The PDK used here is ASAP7 with modified .lib files: the timing, capacitance and power values were changed, while the .lef, .gds and wire RC files are unchanged. All results below are for the modified .lib, and differ from what the original PDK gives.

<file path="src/rtl/fc_layer.sv">
// fc_layer: fixed-point fully-connected layer, vec_out = W*vec_in + bias.
// A single MAC is time-multiplexed across all IN_SIZE*OUT_SIZE products.
// Optional feature: define FC_LAYER_RELU_EN to clamp negative results to zero.
module fc_layer #(
   parameter int unsigned IN_SIZE    = 4,
   parameter int unsigned OUT_SIZE   = 4,
   parameter int unsigned DATA_WIDTH = 16,
   parameter int unsigned FIXED_PNT  = 8
) (
   input  logic                         clk,
   input  logic                         rst_n,
   input  logic                         start,
   input  logic signed [DATA_WIDTH-1:0] vec_in  [IN_SIZE],
   input  logic signed [DATA_WIDTH-1:0] weights [OUT_SIZE][IN_SIZE],
   input  logic signed [DATA_WIDTH-1:0] bias    [OUT_SIZE],
   output logic                         busy,
   output logic                         data_valid,
   output logic signed [DATA_WIDTH-1:0] vec_out [OUT_SIZE]
);

   localparam int unsigned PROD_W = 2 * DATA_WIDTH;
   localparam int unsigned ACC_W  = 2 * DATA_WIDTH + $clog2(IN_SIZE) + 1;
   localparam int unsigned CW     = (IN_SIZE  > 1) ? $clog2(IN_SIZE)  : 1;
   localparam int unsigned RW     = (OUT_SIZE > 1) ? $clog2(OUT_SIZE) : 1;
   localparam logic [CW-1:0] C_LAST = CW'(IN_SIZE - 1);
   localparam logic [RW-1:0] R_LAST = RW'(OUT_SIZE - 1);

   typedef enum logic [1:0] {IDLE, COMPUTE, DONE} state_t;

   state_t                         state_q;
   logic [CW-1:0]                  c_q;
   logic [RW-1:0]                  r_q;
   logic signed [ACC_W-1:0]        acc_q;
   logic signed [DATA_WIDTH-1:0]   vec_q  [IN_SIZE];
   logic signed [DATA_WIDTH-1:0]   w_q    [OUT_SIZE][IN_SIZE];
   logic signed [DATA_WIDTH-1:0]   bias_q [OUT_SIZE];
   logic signed [DATA_WIDTH-1:0]   res_q  [OUT_SIZE];

   logic signed [PROD_W-1:0]       prod_c;
   logic signed [ACC_W-1:0]        sum_c;
   logic signed [ACC_W-1:0]        shift_c;
   logic signed [DATA_WIDTH-1:0]   res_c;
   logic [RW-1:0]                  r_next_c;
   logic                           in_range_c;

   // Bias is aligned to the product's 2*FIXED_PNT fraction bits.
   function automatic logic signed [ACC_W-1:0] ext_bias(input logic signed [DATA_WIDTH-1:0] b);
      return ACC_W'(b) <<< FIXED_PNT;
   endfunction

   // MAC datapath: product, accumulate, rescale, saturate (and optional ReLU).
   always_comb begin
      prod_c     = PROD_W'(vec_q[c_q]) * PROD_W'(w_q[r_q][c_q]);
      sum_c      = acc_q + ACC_W'(prod_c);
      shift_c    = sum_c >>> FIXED_PNT;
      in_range_c = (&shift_c[ACC_W-1:DATA_WIDTH-1]) || !(|shift_c[ACC_W-1:DATA_WIDTH-1]);
      if (in_range_c)
         res_c = shift_c[DATA_WIDTH-1:0];
      else if (shift_c[ACC_W-1])
         res_c = {1'b1, {(DATA_WIDTH-1){1'b0}}};
      else
         res_c = {1'b0, {(DATA_WIDTH-1){1'b1}}};
`ifdef FC_LAYER_RELU_EN
      if (res_c[DATA_WIDTH-1])
         res_c = '0;
`else
`endif
      r_next_c = r_q + RW'(1);
   end

   // Control FSM with registered outputs; operands are snapshotted at start.
   always_ff @(posedge clk or negedge rst_n) begin
      if (!rst_n) begin
         state_q    <= IDLE;
         c_q        <= '0;
         r_q        <= '0;
         acc_q      <= '0;
         busy       <= 1'b0;
         data_valid <= 1'b0;
         for (int i = 0; i < IN_SIZE; i++) vec_q[i] <= '0;
         for (int r = 0; r < OUT_SIZE; r++) begin
            for (int c = 0; c < IN_SIZE; c++) w_q[r][c] <= '0;
            bias_q[r]  <= '0;
            res_q[r]   <= '0;
            vec_out[r] <= '0;
         end
      end else begin
         data_valid <= 1'b0;
         case (state_q)
            IDLE: begin
               if (start) begin
                  vec_q   <= vec_in;
                  w_q     <= weights;
                  bias_q  <= bias;
                  c_q     <= '0;
                  r_q     <= '0;
                  acc_q   <= ext_bias(bias[0]);
                  busy    <= 1'b1;
                  state_q <= COMPUTE;
               end
            end
            COMPUTE: begin
               if (c_q == C_LAST) begin
                  res_q[r_q] <= res_c;
                  c_q        <= '0;
                  if (r_q == R_LAST) begin
                     for (int i = 0; i < OUT_SIZE; i++)
                        vec_out[i] <= (RW'(i) == r_q) ? res_c : res_q[i];
                     data_valid <= 1'b1;
                     state_q    <= DONE;
                  end else begin
                     r_q   <= r_next_c;
                     acc_q <= ext_bias(bias_q[r_next_c]);
                  end
               end else begin
                  c_q   <= c_q + CW'(1);
                  acc_q <= sum_c;
               end
            end
            DONE: begin
               busy    <= 1'b0;
               state_q <= IDLE;
            end
            default: begin
               busy    <= 1'b0;
               state_q <= IDLE;
            end
         endcase
      end
   end

endmodule

</file>
<file path="config.mk">
export PLATFORM = asap7
export DESIGN_NAME = fc_layer
export DESIGN_NICKNAME = d
export VERILOG_FILES = /design/src/rtl/fc_layer.sv
export SDC_FILE = /design/constraint.sdc
export NUM_CORES = 2
export LEC_CHECK = 0
export BUFFER_PORTS_ARGS = -buffer_cell BUFx4_ASAP7_75t_R
export CAP_MARGIN = 20
export CORE_MARGIN = 1.2
export CORE_UTILIZATION = 45
export CORNER = TC
export CTS_CLUSTER_DIAMETER = 15
export DETAILED_ROUTE_END_ITERATION = 7
export GPL_TIMING_DRIVEN = 1
export PLACE_DENSITY_LB_ADDON = 0.15
export SLEW_MARGIN = 20
export SYNTH_ARGS = -nofsm -noshare
export SYNTH_HDL_FRONTEND = slang
export SYNTH_SLANG_ARGS = --single-unit
export TC_NLDM_LIB_FILES = /design/modified/asap7sc7p5t_AO_RVT_TT_nldm_211120.lib /design/modified/asap7sc7p5t_INVBUF_RVT_TT_nldm_220122.lib /design/modified/asap7sc7p5t_OA_RVT_TT_nldm_211120.lib /design/modified/asap7sc7p5t_SIMPLE_RVT_TT_nldm_211120.lib /design/modified/asap7sc7p5t_SEQ_RVT_TT_nldm_220123.lib
</file>
<file path="constraint.sdc">
# times in ps, capacitances in fF
create_clock -name clk -period 3250 [get_ports clk]
set_input_delay 650 -clock clk [delete_from_list [all_inputs] [get_ports clk]]
set_output_delay 650 -clock clk [all_outputs]
set_load 2 [all_outputs]
</file>
<file path="asap7_excerpts/config.mk">
# Some lines of asap7/config.mk
# A value set with ?= is a default, which the design's own settings replace.
export DONT_USE_CELLS          = *x1p*_ASAP7* *xp*_ASAP7*
export DONT_USE_CELLS          += SDF* ICG*
export IO_PLACER_H             ?= M4
export IO_PLACER_V             ?= M5
export MIN_ROUTING_LAYER       ?= M2
export MIN_CLK_ROUTING_LAYER   ?= M4
export MAX_ROUTING_LAYER       ?= M7
</file>
<file path="asap7_excerpts/tech.lef">
# Some lines of asap7/lef/asap7_tech_1x_201209.lef
LAYER M1
  TYPE ROUTING ;
  DIRECTION VERTICAL ;
  PITCH 0.036 ;
  WIDTH 0.018 ;
END M1
LAYER M2
  TYPE ROUTING ;
  DIRECTION HORIZONTAL ;
  WIDTH 0.018 ;
  PITCH 0.045 0.036 ;
END M2
LAYER M3
  TYPE ROUTING ;
  DIRECTION VERTICAL ;
  PITCH 0.036 ;
  WIDTH 0.018 ;
END M3
LAYER M4
  TYPE ROUTING ;
  DIRECTION HORIZONTAL ;
  PITCH 0.048 ;
  WIDTH 0.024 ;
END M4
LAYER M5
  TYPE ROUTING ;
  DIRECTION VERTICAL ;
  PITCH 0.048 ;
  WIDTH 0.024 ;
END M5
LAYER M6
  TYPE ROUTING ;
  DIRECTION HORIZONTAL ;
  PITCH 0.064 ;
  WIDTH 0.032 ;
END M6
LAYER M7
  TYPE ROUTING ;
  DIRECTION VERTICAL ;
  PITCH 0.064 ;
  WIDTH 0.032 ;
  TYPE ROUTING ;
  DIRECTION VERTICAL ;
END M7
# Some lines of asap7/lef/asap7sc7p5t_28_R_1x_220121a.lef
SITE asap7sc7p5t
  CLASS CORE ;
  SIZE 0.054 BY 0.270 ;
END asap7sc7p5t
</file>
<file path="asap7_excerpts/setRC.tcl">
# Some lines of asap7/setRC.tcl
# Resistance in kohm and capacitance in fF, per um of wire. Final timing uses extracted values instead.
set_layer_rc -layer M2 -resistance 4.62311E-02 -capacitance 1.84542E-01
set_layer_rc -layer M3 -resistance 3.63251E-02 -capacitance 1.53955E-01
set_layer_rc -layer M4 -resistance 2.03083E-02 -capacitance 1.89434E-01
set_layer_rc -layer M5 -resistance 1.93005E-02 -capacitance 1.71593E-01
set_layer_rc -layer M6 -resistance 1.18619E-02 -capacitance 1.76146E-01
set_layer_rc -layer M7 -resistance 1.25311E-02 -capacitance 1.47030E-01
set_wire_rc -signal -resistance 3.23151E-02 -capacitance 1.73323E-01
set_wire_rc -clock -resistance 5.13971E-02 -capacitance 1.44549E-01
</file>
<file path="asap7_excerpts/modified/cells.lib">
/* Modified .lib (not the original ASAP7 values) */
/* An excerpt, not the whole library; the values are the modified ones that the flow read. It holds,
   for a selection of cell families, the type with the most total area after synthesis. Some cells
   of the worst setup path after layout are included. Delay tables are given for some arcs of that
   path, cut to the rows and columns near its slews and loads. Where several tables fit an arc's
   edges, the slowest sets its delay; tables that set no delay on this path are left out. Further
   tables are examples, with their first few index points only. Units and nominal conditions, the
   same in each file, are given once. Other cells, attributes and tables are omitted. */
/* /design/modified/asap7sc7p5t_AO_RVT_TT_nldm_211120.lib (modified) */
library (asap7sc7p5t_AO_RVT_TT_nldm_211120) {
  delay_model : table_lookup;
  capacitive_load_unit (1,ff);
  leakage_power_unit : "1pW";
  time_unit : "1ps";
  voltage_unit : "1V";
  nom_voltage : 0.7;
  lu_table_template (delay_template_7x7_x1) {
    variable_1 : input_net_transition;
    variable_2 : total_output_net_capacitance;
  }
  power_lut_template (power_template_7x7_x1) {
    variable_1 : input_transition_time;
    variable_2 : total_output_net_capacitance;
  }
  cell (AO21x1_ASAP7_75t_R) {
    area : 0.08748;
    leakage_power () {
      value : 256.013;
    }
    pin (Y) {
      direction : output;
      function : "(A1 * A2) + (B)";
      timing () {
        related_pin : "A1";
        timing_sense : positive_unate;
        timing_type : combinational;
        cell_rise (delay_template_7x7_x1) {
          index_1 ("80, 160");
          index_2 ("0.72, 1.44, 2.88");
          values ( \
            "56.7237, 63.821, 76.5437", \
            "69.3984, 76.8666, 89.7627" \
          );
        }
      }
      internal_power () {
        related_pin : "B";
        when : "(!A1 * !A2)";
        rise_power (power_template_7x7_x1) {
          index_1 ("5, 10");
          index_2 ("0.72, 1.44");
          values ( \
            "0.0970291, 0.100921", \
            "0.0930355, 0.0967075" \
          );
        }
      }
    }
    pin (A1) {
      direction : input;
      capacitance : 0.639429;
      rise_capacitance : 0.639429;
      fall_capacitance : 0.629601;
    }
    pin (A2) {
      direction : input;
      capacitance : 0.655523;
      rise_capacitance : 0.655523;
      fall_capacitance : 0.655051;
    }
    pin (B) {
      direction : input;
      capacitance : 0.656348;
      rise_capacitance : 0.649186;
      fall_capacitance : 0.656348;
    }
  }
}
/* /design/modified/asap7sc7p5t_INVBUF_RVT_TT_nldm_220122.lib (modified) */
library (asap7sc7p5t_INVBUF_RVT_TT_nldm_211120) {
  lu_table_template (delay_template_7x7_x1) {
    variable_1 : input_net_transition;
    variable_2 : total_output_net_capacitance;
  }
  cell (BUFx24_ASAP7_75t_R) {
    area : 0.4374;
    pin (Y) {
      direction : output;
      function : "A";
      timing () {
        related_pin : "A";
        timing_sense : positive_unate;
        timing_type : combinational;
        cell_fall (delay_template_7x7_x1) {
          index_1 ("20, 40, 80, 160, 320");
          index_2 ("46.08, 92.16");
          values ( \
            "52.7844, 65.1738", \
            "62.8833, 75.2887", \
            "79.1064, 91.6657", \
            "102.081, 115.188", \
            "133.153, 147.05" \
          );
        }
      }
    }
    pin (A) {
      direction : input;
      capacitance : 2.27975;
      rise_capacitance : 2.27929;
      fall_capacitance : 2.27975;
    }
  }
  cell (BUFx2_ASAP7_75t_R) {
    area : 0.0729;
    leakage_power () {
      value : 206.003;
    }
    pin (Y) {
      direction : output;
      function : "A";
    }
    pin (A) {
      direction : input;
      capacitance : 0.518251;
      rise_capacitance : 0.518251;
      fall_capacitance : 0.518203;
    }
  }
  cell (INVx1_ASAP7_75t_R) {
    area : 0.04374;
    leakage_power () {
      value : 84.412;
    }
    pin (Y) {
      direction : output;
      function : "!A";
    }
    pin (A) {
      direction : input;
      capacitance : 0.582732;
      rise_capacitance : 0.582732;
      fall_capacitance : 0.582468;
    }
  }
  cell (INVx3_ASAP7_75t_R) {
    area : 0.0729;
    pin (Y) {
      direction : output;
      function : "!A";
      timing () {
        related_pin : "A";
        timing_sense : negative_unate;
        timing_type : combinational;
        cell_rise (delay_template_7x7_x1) {
          index_1 ("80, 160");
          index_2 ("5.76, 11.52, 23.04");
          values ( \
            "40.9629, 57.3906, 81.4577", \
            "55.9008, 78.607, 112.215" \
          );
        }
      }
    }
    pin (A) {
      direction : input;
      capacitance : 1.66085;
      rise_capacitance : 1.6598;
      fall_capacitance : 1.66085;
    }
  }
}
/* /design/modified/asap7sc7p5t_OA_RVT_TT_nldm_211120.lib (modified) */
library (asap7sc7p5t_OA_RVT_TT_nldm_211120) {
  lu_table_template (delay_template_7x7_x1) {
    variable_1 : input_net_transition;
    variable_2 : total_output_net_capacitance;
  }
  cell (OA211x2_ASAP7_75t_R) {
    area : 0.11664;
    pin (Y) {
      direction : output;
      function : "(A1 * B * C) + (A2 * B * C)";
      timing () {
        related_pin : "A2";
        timing_sense : positive_unate;
        timing_type : combinational;
        cell_fall (delay_template_7x7_x1) {
          index_1 ("160, 320");
          index_2 ("1.44, 2.88");
          values ( \
            "126.053, 134.224", \
            "166.326, 175.1" \
          );
        }
      }
    }
    pin (A1) {
      direction : input;
      capacitance : 0.673567;
      rise_capacitance : 0.66671;
      fall_capacitance : 0.673567;
    }
    pin (A2) {
      direction : input;
      capacitance : 0.713333;
      rise_capacitance : 0.712978;
      fall_capacitance : 0.713333;
    }
    pin (B) {
      direction : input;
      capacitance : 0.543461;
      rise_capacitance : 0.543461;
      fall_capacitance : 0.534818;
    }
    pin (C) {
      direction : input;
      capacitance : 0.558147;
      rise_capacitance : 0.558147;
      fall_capacitance : 0.546281;
    }
  }
  cell (OA21x2_ASAP7_75t_R) {
    area : 0.10206;
    leakage_power () {
      value : 316.523;
    }
    pin (Y) {
      direction : output;
      function : "(A1 * B) + (A2 * B)";
    }
    pin (A1) {
      direction : input;
      capacitance : 0.765464;
      rise_capacitance : 0.75506;
      fall_capacitance : 0.765464;
    }
    pin (A2) {
      direction : input;
      capacitance : 0.80715;
      rise_capacitance : 0.805815;
      fall_capacitance : 0.80715;
    }
    pin (B) {
      direction : input;
      capacitance : 0.790263;
      rise_capacitance : 0.790263;
      fall_capacitance : 0.779853;
    }
  }
}
/* /design/modified/asap7sc7p5t_SIMPLE_RVT_TT_nldm_211120.lib (modified) */
library (asap7sc7p5t_SIMPLE_RVT_TT_nldm_211120) {
  lu_table_template (delay_template_7x7_x1) {
    variable_1 : input_net_transition;
    variable_2 : total_output_net_capacitance;
  }
  power_lut_template (power_template_7x7_x1) {
    variable_1 : input_transition_time;
    variable_2 : total_output_net_capacitance;
  }
  cell (AND2x2_ASAP7_75t_R) {
    area : 0.08748;
    leakage_power () {
      value : 317.546;
    }
    pin (Y) {
      direction : output;
      function : "(A * B)";
      timing () {
        related_pin : "A";
        timing_sense : positive_unate;
        timing_type : combinational;
        cell_rise (delay_template_7x7_x1) {
          index_1 ("5, 10, 20");
          index_2 ("1.44, 2.88, 5.76");
          values ( \
            "32.9643, 39.0429, 49.6038", \
            "35.0191, 41.0794, 51.681", \
            "38.9353, 44.9852, 55.5598" \
          );
        }
      }
    }
    pin (A) {
      direction : input;
      capacitance : 0.507492;
      rise_capacitance : 0.507492;
      fall_capacitance : 0.493608;
    }
    pin (B) {
      direction : input;
      capacitance : 0.552638;
      rise_capacitance : 0.552326;
      fall_capacitance : 0.552638;
    }
  }
  cell (FAx1_ASAP7_75t_R) {
    area : 0.20412;
    leakage_power () {
      value : 371.331;
    }
    pin (CON) {
      direction : output;
      function : "(!A * !B) + (!A * !CI) + (!B * !CI)";
      internal_power () {
        related_pin : "CI";
        when : "(!A * B)";
        rise_power (power_template_7x7_x1) {
          index_1 ("5, 10, 20");
          index_2 ("0.72, 1.44, 2.88");
          values ( \
            "0.219085, 0.219936, 0.220742", \
            "0.217536, 0.218285, 0.219276", \
            "0.212807, 0.215078, 0.216483" \
          );
        }
      }
    }
    pin (SN) {
      direction : output;
      function : "(A * B * !CI) + (A * !B * CI) + (!A * B * CI) + (!A * !B * !CI)";
      timing () {
        related_pin : "B";
        timing_sense : positive_unate;
        timing_type : combinational;
        when : "(!A * CI)";
        cell_fall (delay_template_7x7_x1) {
          index_1 ("20, 40");
          index_2 ("5.76, 11.52");
          values ( \
            "165.669, 295.708", \
            "172.778, 302.58" \
          );
        }
      }
    }
    pin (A) {
      direction : input;
      capacitance : 2.53947;
      rise_capacitance : 2.53437;
      fall_capacitance : 2.53947;
    }
    pin (B) {
      direction : input;
      capacitance : 2.77543;
      rise_capacitance : 2.77425;
      fall_capacitance : 2.77543;
    }
    pin (CI) {
      direction : input;
      capacitance : 2.0773;
      rise_capacitance : 2.0743;
      fall_capacitance : 2.0773;
    }
  }
  cell (NAND2x1_ASAP7_75t_R) {
    area : 0.08748;
    leakage_power () {
      value : 127.73;
    }
    pin (Y) {
      direction : output;
      function : "(!A) + (!B)";
      timing () {
        related_pin : "A";
        timing_sense : negative_unate;
        timing_type : combinational;
        cell_rise (delay_template_7x7_x1) {
          index_1 ("80, 160, 320");
          index_2 ("1.44, 2.88");
          values ( \
            "54.0136, 68.1258", \
            "74.6368, 93.8818", \
            "104.809, 131.107" \
          );
        }
      }
    }
    pin (A) {
      direction : input;
      capacitance : 1.20802;
      rise_capacitance : 1.20802;
      fall_capacitance : 1.16384;
    }
    pin (B) {
      direction : input;
      capacitance : 1.2082;
      rise_capacitance : 1.20639;
      fall_capacitance : 1.2082;
    }
  }
  cell (NOR2x1_ASAP7_75t_R) {
    area : 0.08748;
    leakage_power () {
      value : 154.278;
    }
    pin (Y) {
      direction : output;
      function : "(!A * !B)";
      timing () {
        related_pin : "A";
        timing_sense : negative_unate;
        timing_type : combinational;
        cell_rise (delay_template_7x7_x1) {
          index_1 ("5, 10");
          index_2 ("0.72, 1.44");
          values ( \
            "18.4224, 23.9914", \
            "21.4069, 27.0199" \
          );
        }
      }
    }
    pin (A) {
      direction : input;
      capacitance : 0.971319;
      rise_capacitance : 0.934831;
      fall_capacitance : 0.971319;
    }
    pin (B) {
      direction : input;
      capacitance : 0.986665;
      rise_capacitance : 0.986665;
      fall_capacitance : 0.984269;
    }
  }
  cell (OR3x1_ASAP7_75t_R) {
    area : 0.08748;
    leakage_power () {
      value : 106.689;
    }
    pin (Y) {
      direction : output;
      function : "(A) + (B) + (C)";
      timing () {
        related_pin : "C";
        timing_sense : positive_unate;
        timing_type : combinational;
        cell_fall (delay_template_7x7_x1) {
          index_1 ("10, 20, 40");
          index_2 ("1.44, 2.88");
          values ( \
            "61.7478, 72.9937", \
            "65.6856, 76.885", \
            "72.7227, 83.9995" \
          );
        }
      }
    }
    pin (A) {
      direction : input;
      capacitance : 0.786707;
      rise_capacitance : 0.786707;
      fall_capacitance : 0.783918;
    }
    pin (B) {
      direction : input;
      capacitance : 0.735572;
      rise_capacitance : 0.720518;
      fall_capacitance : 0.735572;
    }
    pin (C) {
      direction : input;
      capacitance : 0.735953;
      rise_capacitance : 0.719494;
      fall_capacitance : 0.735953;
    }
  }
  cell (TIEHIx1_ASAP7_75t_R) {
    area : 0.04374;
    leakage_power () {
      value : 1.28018;
    }
    pin (H) {
      direction : output;
      function : "1";
    }
  }
  cell (XNOR2x2_ASAP7_75t_R) {
    area : 0.16038;
    leakage_power () {
      value : 522.747;
    }
    pin (Y) {
      direction : output;
      function : "(A * B) + (!A * !B)";
      timing () {
        related_pin : "A";
        timing_sense : positive_unate;
        timing_type : combinational;
        when : "B";
        cell_rise (delay_template_7x7_x1) {
          index_1 ("5, 10, 20");
          index_2 ("1.44, 2.88, 5.76");
          values ( \
            "32.1755, 37.6056, 46.9308", \
            "33.872, 39.3013, 48.6284", \
            "37.1752, 42.5866, 51.8789" \
          );
        }
      }
    }
    pin (A) {
      direction : input;
      capacitance : 1.18664;
      rise_capacitance : 1.18144;
      fall_capacitance : 1.18664;
    }
    pin (B) {
      direction : input;
      capacitance : 1.14722;
      rise_capacitance : 1.14722;
      fall_capacitance : 1.01964;
    }
  }
}
/* /design/modified/asap7sc7p5t_SEQ_RVT_TT_nldm_220123.lib (modified) */
library (asap7sc7p5t_SEQ_RVT_TT_nldm_220123) {
  lu_table_template (delay_template_7x7) {
    variable_1 : input_net_transition;
    variable_2 : total_output_net_capacitance;
  }
  power_lut_template (passive_power_template_7x1) {
    variable_1 : input_transition_time;
  }
  cell (DFFASRHQNx1_ASAP7_75t_R) {
    area : 0.37908;
    leakage_power () {
      value : 349.152;
    }
    pin (QN) {
      direction : output;
      function : "IQN";
      timing () {
        related_pin : "CLK";
        timing_sense : non_unate;
        timing_type : rising_edge;
        cell_fall (delay_template_7x7) {
          index_1 ("20, 40");
          index_2 ("1.44, 2.88, 5.76");
          values ( \
            "68.9064, 78.8138, 93.4541", \
            "75.0813, 84.9916, 99.6362" \
          );
        }
      }
    }
    pin (CLK) {
      direction : input;
      capacitance : 0.523076;
      rise_capacitance : 0.523076;
      fall_capacitance : 0.521038;
      internal_power () {
        when : "(!D * !RESETN * !SETN * !QN)";
        rise_power (passive_power_template_7x1) {
          index_1 ("5, 10");
          values ( \
            "0.371149, 0.36711" \
          );
        }
      }
    }
    pin (D) {
      direction : input;
      capacitance : 0.634697;
      rise_capacitance : 0.634697;
      fall_capacitance : 0.631393;
    }
    pin (RESETN) {
      direction : input;
      capacitance : 0.835963;
      rise_capacitance : 0.835963;
      fall_capacitance : 0.833176;
    }
    pin (SETN) {
      direction : input;
      capacitance : 1.21978;
      rise_capacitance : 1.21728;
      fall_capacitance : 1.21978;
    }
    ff (IQN,IQNN) {
      clear : "!SETN";
      clocked_on : "CLK";
      next_state : "!D";
      preset : "!RESETN";
    }
  }
}
</file>
The following results are with the modified .lib, not the original.
## Use of the excerpt's cells after synthesis

Cells by type:

| cell type | number | area of all instances (um^2) |
|---|---|---|
| DFFASRHQNx1 | 539 | 204.324 |
| FAx1 | 285 | 58.174 |
| AO21x1 | 540 | 47.239 |
| INVx1 | 696 | 30.443 |
| NOR2x1 | 337 | 29.481 |
| NAND2x1 | 330 | 28.868 |
| AND2x2 | 322 | 28.169 |
| BUFx2 | 249 | 18.152 |
| OA21x2 | 164 | 16.738 |
| OA211x2 | 139 | 16.213 |
| XNOR2x2 | 92 | 14.755 |
| OR3x1 | 70 | 6.124 |
| TIEHIx1 | 1 | 0.044 |
| types not in the excerpt (39) | 480 | 62.271 |
| total | 4,244 | 560.995 |

## Cell delays on the worst setup path of the routed design

With extracted wires. A load is pins plus wire; the timer also models wire resistance, so a delay can differ from the table's value at that load.

| launch | value |
|---|---|
| kind | reg2reg |
| launch clock arrival | 139.5 ps |

Arcs:

| cell type | timing arc | transitions | input wire delay (ps) | input slew (ps) | fanout | load capacitance (fF) | cell delay (ps) | arrival at the output (ps) |
|---|---|---|---|---|---|---|---|---|
| DFFASRHQNx1 | CLK->QN | rise->fall | 0.0 | 22.9 | 1 | 2.31 | 75.7 | 215.2 |
| BUFx24 | A->Y | fall->fall | 0.2 | 37.8 | 57 | 61.59 | 58.4 | 273.8 |
| BUFx24 | A->Y | fall->fall | 11.5 | 63.1 | 75 | 75.45 | 65.1 | 350.4 |
| BUFx24 | A->Y | fall->fall | 30.7 | 115.9 | 81 | 80.80 | 83.7 | 464.8 |
| INVx3 | A->Y | fall->rise | 27.8 | 113.0 | 22 | 22.52 | 89.2 | 581.8 |
| BUFx3 | A->Y | rise->rise | 2.6 | 125.6 | 30 | 29.36 | 101.9 | 686.2 |
| AO21x1 | A1->Y | rise->rise | 4.8 | 135.7 | 1 | 0.79 | 66.3 | 757.3 |
| AO22x1 | A2->Y | rise->rise | 0.1 | 28.3 | 1 | 1.21 | 63.6 | 820.9 |
| AOI211x1 | C->Y | rise->fall | 0.1 | 39.1 | 2 | 1.86 | 44.6 | 865.6 |
| OA21x2 | A2->Y | fall->fall | 0.1 | 83.8 | 20 | 24.01 | 147.7 | 1,013.5 |
| NAND2x1 | A->Y | fall->rise | 5.8 | 179.8 | 1 | 2.11 | 87.7 | 1,106.9 |
| FAx1 | CI->SN | rise->fall | 0.1 | 92.4 | 1 | 2.90 | 127.5 | 1,234.6 |
| (+5 left out) | - | - | - | - | - | - | - | - |
| FAx1 | B->SN | fall->fall | 0.2 | 25.9 | 7 | 5.95 | 169.4 | 1,849.0 |
| OA211x2 | C->Y | fall->fall | 0.4 | 213.3 | 1 | 0.76 | 174.5 | 2,023.9 |
| AO21x1 | B->Y | fall->fall | 0.1 | 36.0 | 1 | 1.08 | 60.7 | 2,084.7 |
| AO211x2 | A2->Y | fall->fall | 0.0 | 28.8 | 2 | 2.44 | 64.3 | 2,149.0 |
| AOI221x1 | B1->Y | fall->rise | 0.2 | 31.6 | 5 | 5.35 | 95.9 | 2,245.1 |
| AOI211x1 | A2->Y | rise->fall | 1.3 | 166.9 | 3 | 2.99 | 142.5 | 2,388.9 |
| OA211x2 | A2->Y | fall->fall | 0.3 | 161.7 | 2 | 2.04 | 129.8 | 2,519.0 |
| OR3x1 | C->Y | fall->fall | 0.1 | 38.2 | 3 | 2.22 | 78.1 | 2,597.2 |
| OR5x1 | A->Y | fall->fall | 0.1 | 45.3 | 2 | 1.79 | 99.0 | 2,696.4 |
| OR5x1 | A->Y | fall->fall | 0.2 | 46.4 | 11 | 10.30 | 160.6 | 2,857.1 |
| AO21x2 | A1->Y | fall->fall | 4.9 | 164.1 | 4 | 3.34 | 128.8 | 2,990.9 |
| AO22x2 | B1->Y | fall->fall | 0.3 | 45.5 | 1 | 0.69 | 75.3 | 3,066.6 |

| end of the path | value |
|---|---|
| data arrival time | 3,066.6 ps |
| required time | 3,375.1 ps |
| setup slack | 308.5 ps |

The following results are with the modified .lib, not the original.
==> results.md <==
- Outcome: completed
- Router iterations before antenna repair: 4
- Vias in the first global route: 36.1k
- Worst EP required: 3375 ps
- Detail Placement HPWL: 11300 um
- Ys Warns: 1
- Worst EP arrival: 3067 ps
- Cells after Synth: 4244
- CP Launch Type: flop
- # DRC: 0
- Commonest cells in the netlist: INVx1 (696), AO21x1 (540), DFFASRHQNx1 (539)
- CTS Hold Buffers Added: 0
- Sequential cell area fraction in the yosys report: 36.4%
- Dominant synthesized flop cell: DFFASRHQNx1
- Clock sink count: 539
- Gp weighted congestion: 0.597
- Largest net degree at the start of global routing: 212
- Area of the core: 1240 um2
- Global-route wire length before repair: 21800 um
- Fmax achieved: 340 MHz
- Crit path max fanout: 81
- Sequential standard cell area: 204 um2
- CTS tree: built
- Fin worst setup slack: 309 ps
- Final hold violation count: 0
- Rows: 130
- Synth Register Bits: 539
- Count leader, synth: INVx1
- RSZ-0062 raised after global routing: false
- Nets: 5759
- Clock Pin Slew Worst Setup and Hold Paths: 23 ps
- Post-route ant nets: 0
- Final worst-path cycle share: 90.5%
- Die width: 37.7 um
- Area leader, netlist: DFFASRHQNx1
- Synth unique cells: 52
- Post-Place Worst Slack: 453 ps
- Top Ports: 453
- Detailed Route Iter0 Violations: 972
- Cts repair resizes: 0
- Max clock buf depth: 3
- Critical Path Most Common Cell: FAx1
- Vias/cell: 7.36
- Die H: 37.7 um
- CTS Buf Count: 35
- H-Tree Level Count: 2
- Max stage delay on crit path: 174 ps
- Diode count: 0
- Synth top area share: 36.4%
- Share of synthesized flip-flops with an asynchronous set or reset: 100%
- Gr ovfl total: 0
- Avg WL per Cell: 2.68 um
- I/O Buffers: 452
- Area contributors post-synth: DFFASRHQNx1 (36%), FAx1 (10%), AO21x1 (8.4%)
- Root buf cell: BUFx8
- Kind of critical path: reg2reg
- Setup crit end kind: flop
- Relative slew slack: 19.5%
- Crit-path slowest cell: OA211x2
- Syn_area_per_cell: 0.132 um2
- Worst-skew pair later-pin latency: 144 ps
- Slew Limit Fails: 0
- Area of the multi-input gates: 306 um2
- Initial Utilization: 45.3%
- Worst hold path class: reg2reg
- Post-CTS Setup Bufs: 0
- Total GRT Usage: 12.2%
- WL final: 14600 um
- Full die area: 1420 um2
- Filler Cells Inserted: 6710
- Final setup viols: 0
- Area grow syn2layout: 15.1%
- Final setup TNS: 0 ps
- Synthesized area: 561 um2
- Worst Tran Pin Value: 258 ps
- Final min period: 2941 ps
- Max Cap Viol: 0
- Routed vias: 40.0k
- Layout cell share with drive strength beyond 1: 30.6%
- Setup Skew: 15.1 ps
layout make-up:
type / count / share of cell area, %
clock buffer: 43 / 1.76
multi-input combinational: 2741 / 47.4
inverter: 699 / 4.75
tie: 539 / 3.65
sequential: 539 / 31.6
tap: 326 / 1.47
clock inverter: 18 / 0.481
timing repair buffer: 532 / 8.84
sequential cells by signal, indices dropped and copies added (netlist names):
name	flops
vec_q	64
busy	1
res_q	48
c_q	2
data_valid	1
r_q	2
bias_q	64
state_q	2
w_q	256
vec_out	64
acc_q	35
layout by cell type (no fill, tap or decap), drive strengths merged, types with 13 or more instances in the layout:
master	n
AOI21	25
NAND2	331
OAI21	18
DFFASRHQN	539
OA211	139
AO22	47
BUF	575
XOR2	55
AND4	16
OA21	164
NOR2	338
OR2	40
XNOR2	92
MAJ	54
AO21	550
INV	711
AO221	19
OR3	71
AND2	322
FA	285
AND3	69
TIEHI	539
OA31	13
per-stage QoR:
| step | utilization [%] | hold slack [ps] | cell area [um2] | instances |
|---|---|---|---|---|
| global route | 52.2 | 75.5 | 646 | 5437 |
| detailed placement | 50.7 | 78.5 | 627 | 5360 |
| finish | 52.2 | 75.9 | 646 | 5437 |
| floorplan | - | 72.9 | 585 | 4782 |
| CTS | 51.8 | 76.7 | 642 | 5421 |
| global placement | 50.7 | 75.0 | 627 | 5360 |
routing by layer:
metal | vias to the layer above | wire, um | track usage, %
M2 | 23100 | 5160 | 28.4
M4 | 354 | 1580 | 3.29
M3 | 2575 | 7430 | 25.6
M5 | 2 | 394 | 2.15
M6 | 0 | 0 | 0
M7 | - | 0 | 0
M1 | 14000 | - | -
worst max-delay path: cells and delay by family (launching register included):
family	cells	cell delay, ps
flops	1	76
compound gates	12	1194
buf+inv	6	466
xor+xnor	1	77
simple gates	5	507
fa+ha+maj	4	515
cells by family after synthesis:
family,after synthesis,share of synthesized area [%]
flops,539,36.4
xor+xnor,147,4.20
compound gates,1034,19.3
fa+ha+maj,339,11.6
other cells,1,0.00780
simple gates,1221,19.4
buf+inv,963,9.03
worst paths after layout:
| check | from | to | slack [ps] | cells after the start |
|---|---|---|---|---|
| max | r_q[0] | vec_out[8] | 309 | 28 |
| min | state_q[0] | c_q[1] | 76 | 1 |
| max reg2reg | r_q[0] | vec_out[8] | 309 | 28 |
| min reg2reg | state_q[0] | c_q[1] | 76 | 1 |
| max in group asynchronous | rst_n | w_q[142] | 2322 | 5 |
| min in group asynchronous | rst_n | acc_q[29] | 553 | 2 |
Power is left out: the tool's default activity adds up to more than one toggle a clock period on the data nets, which glitch-free logic cannot reach.
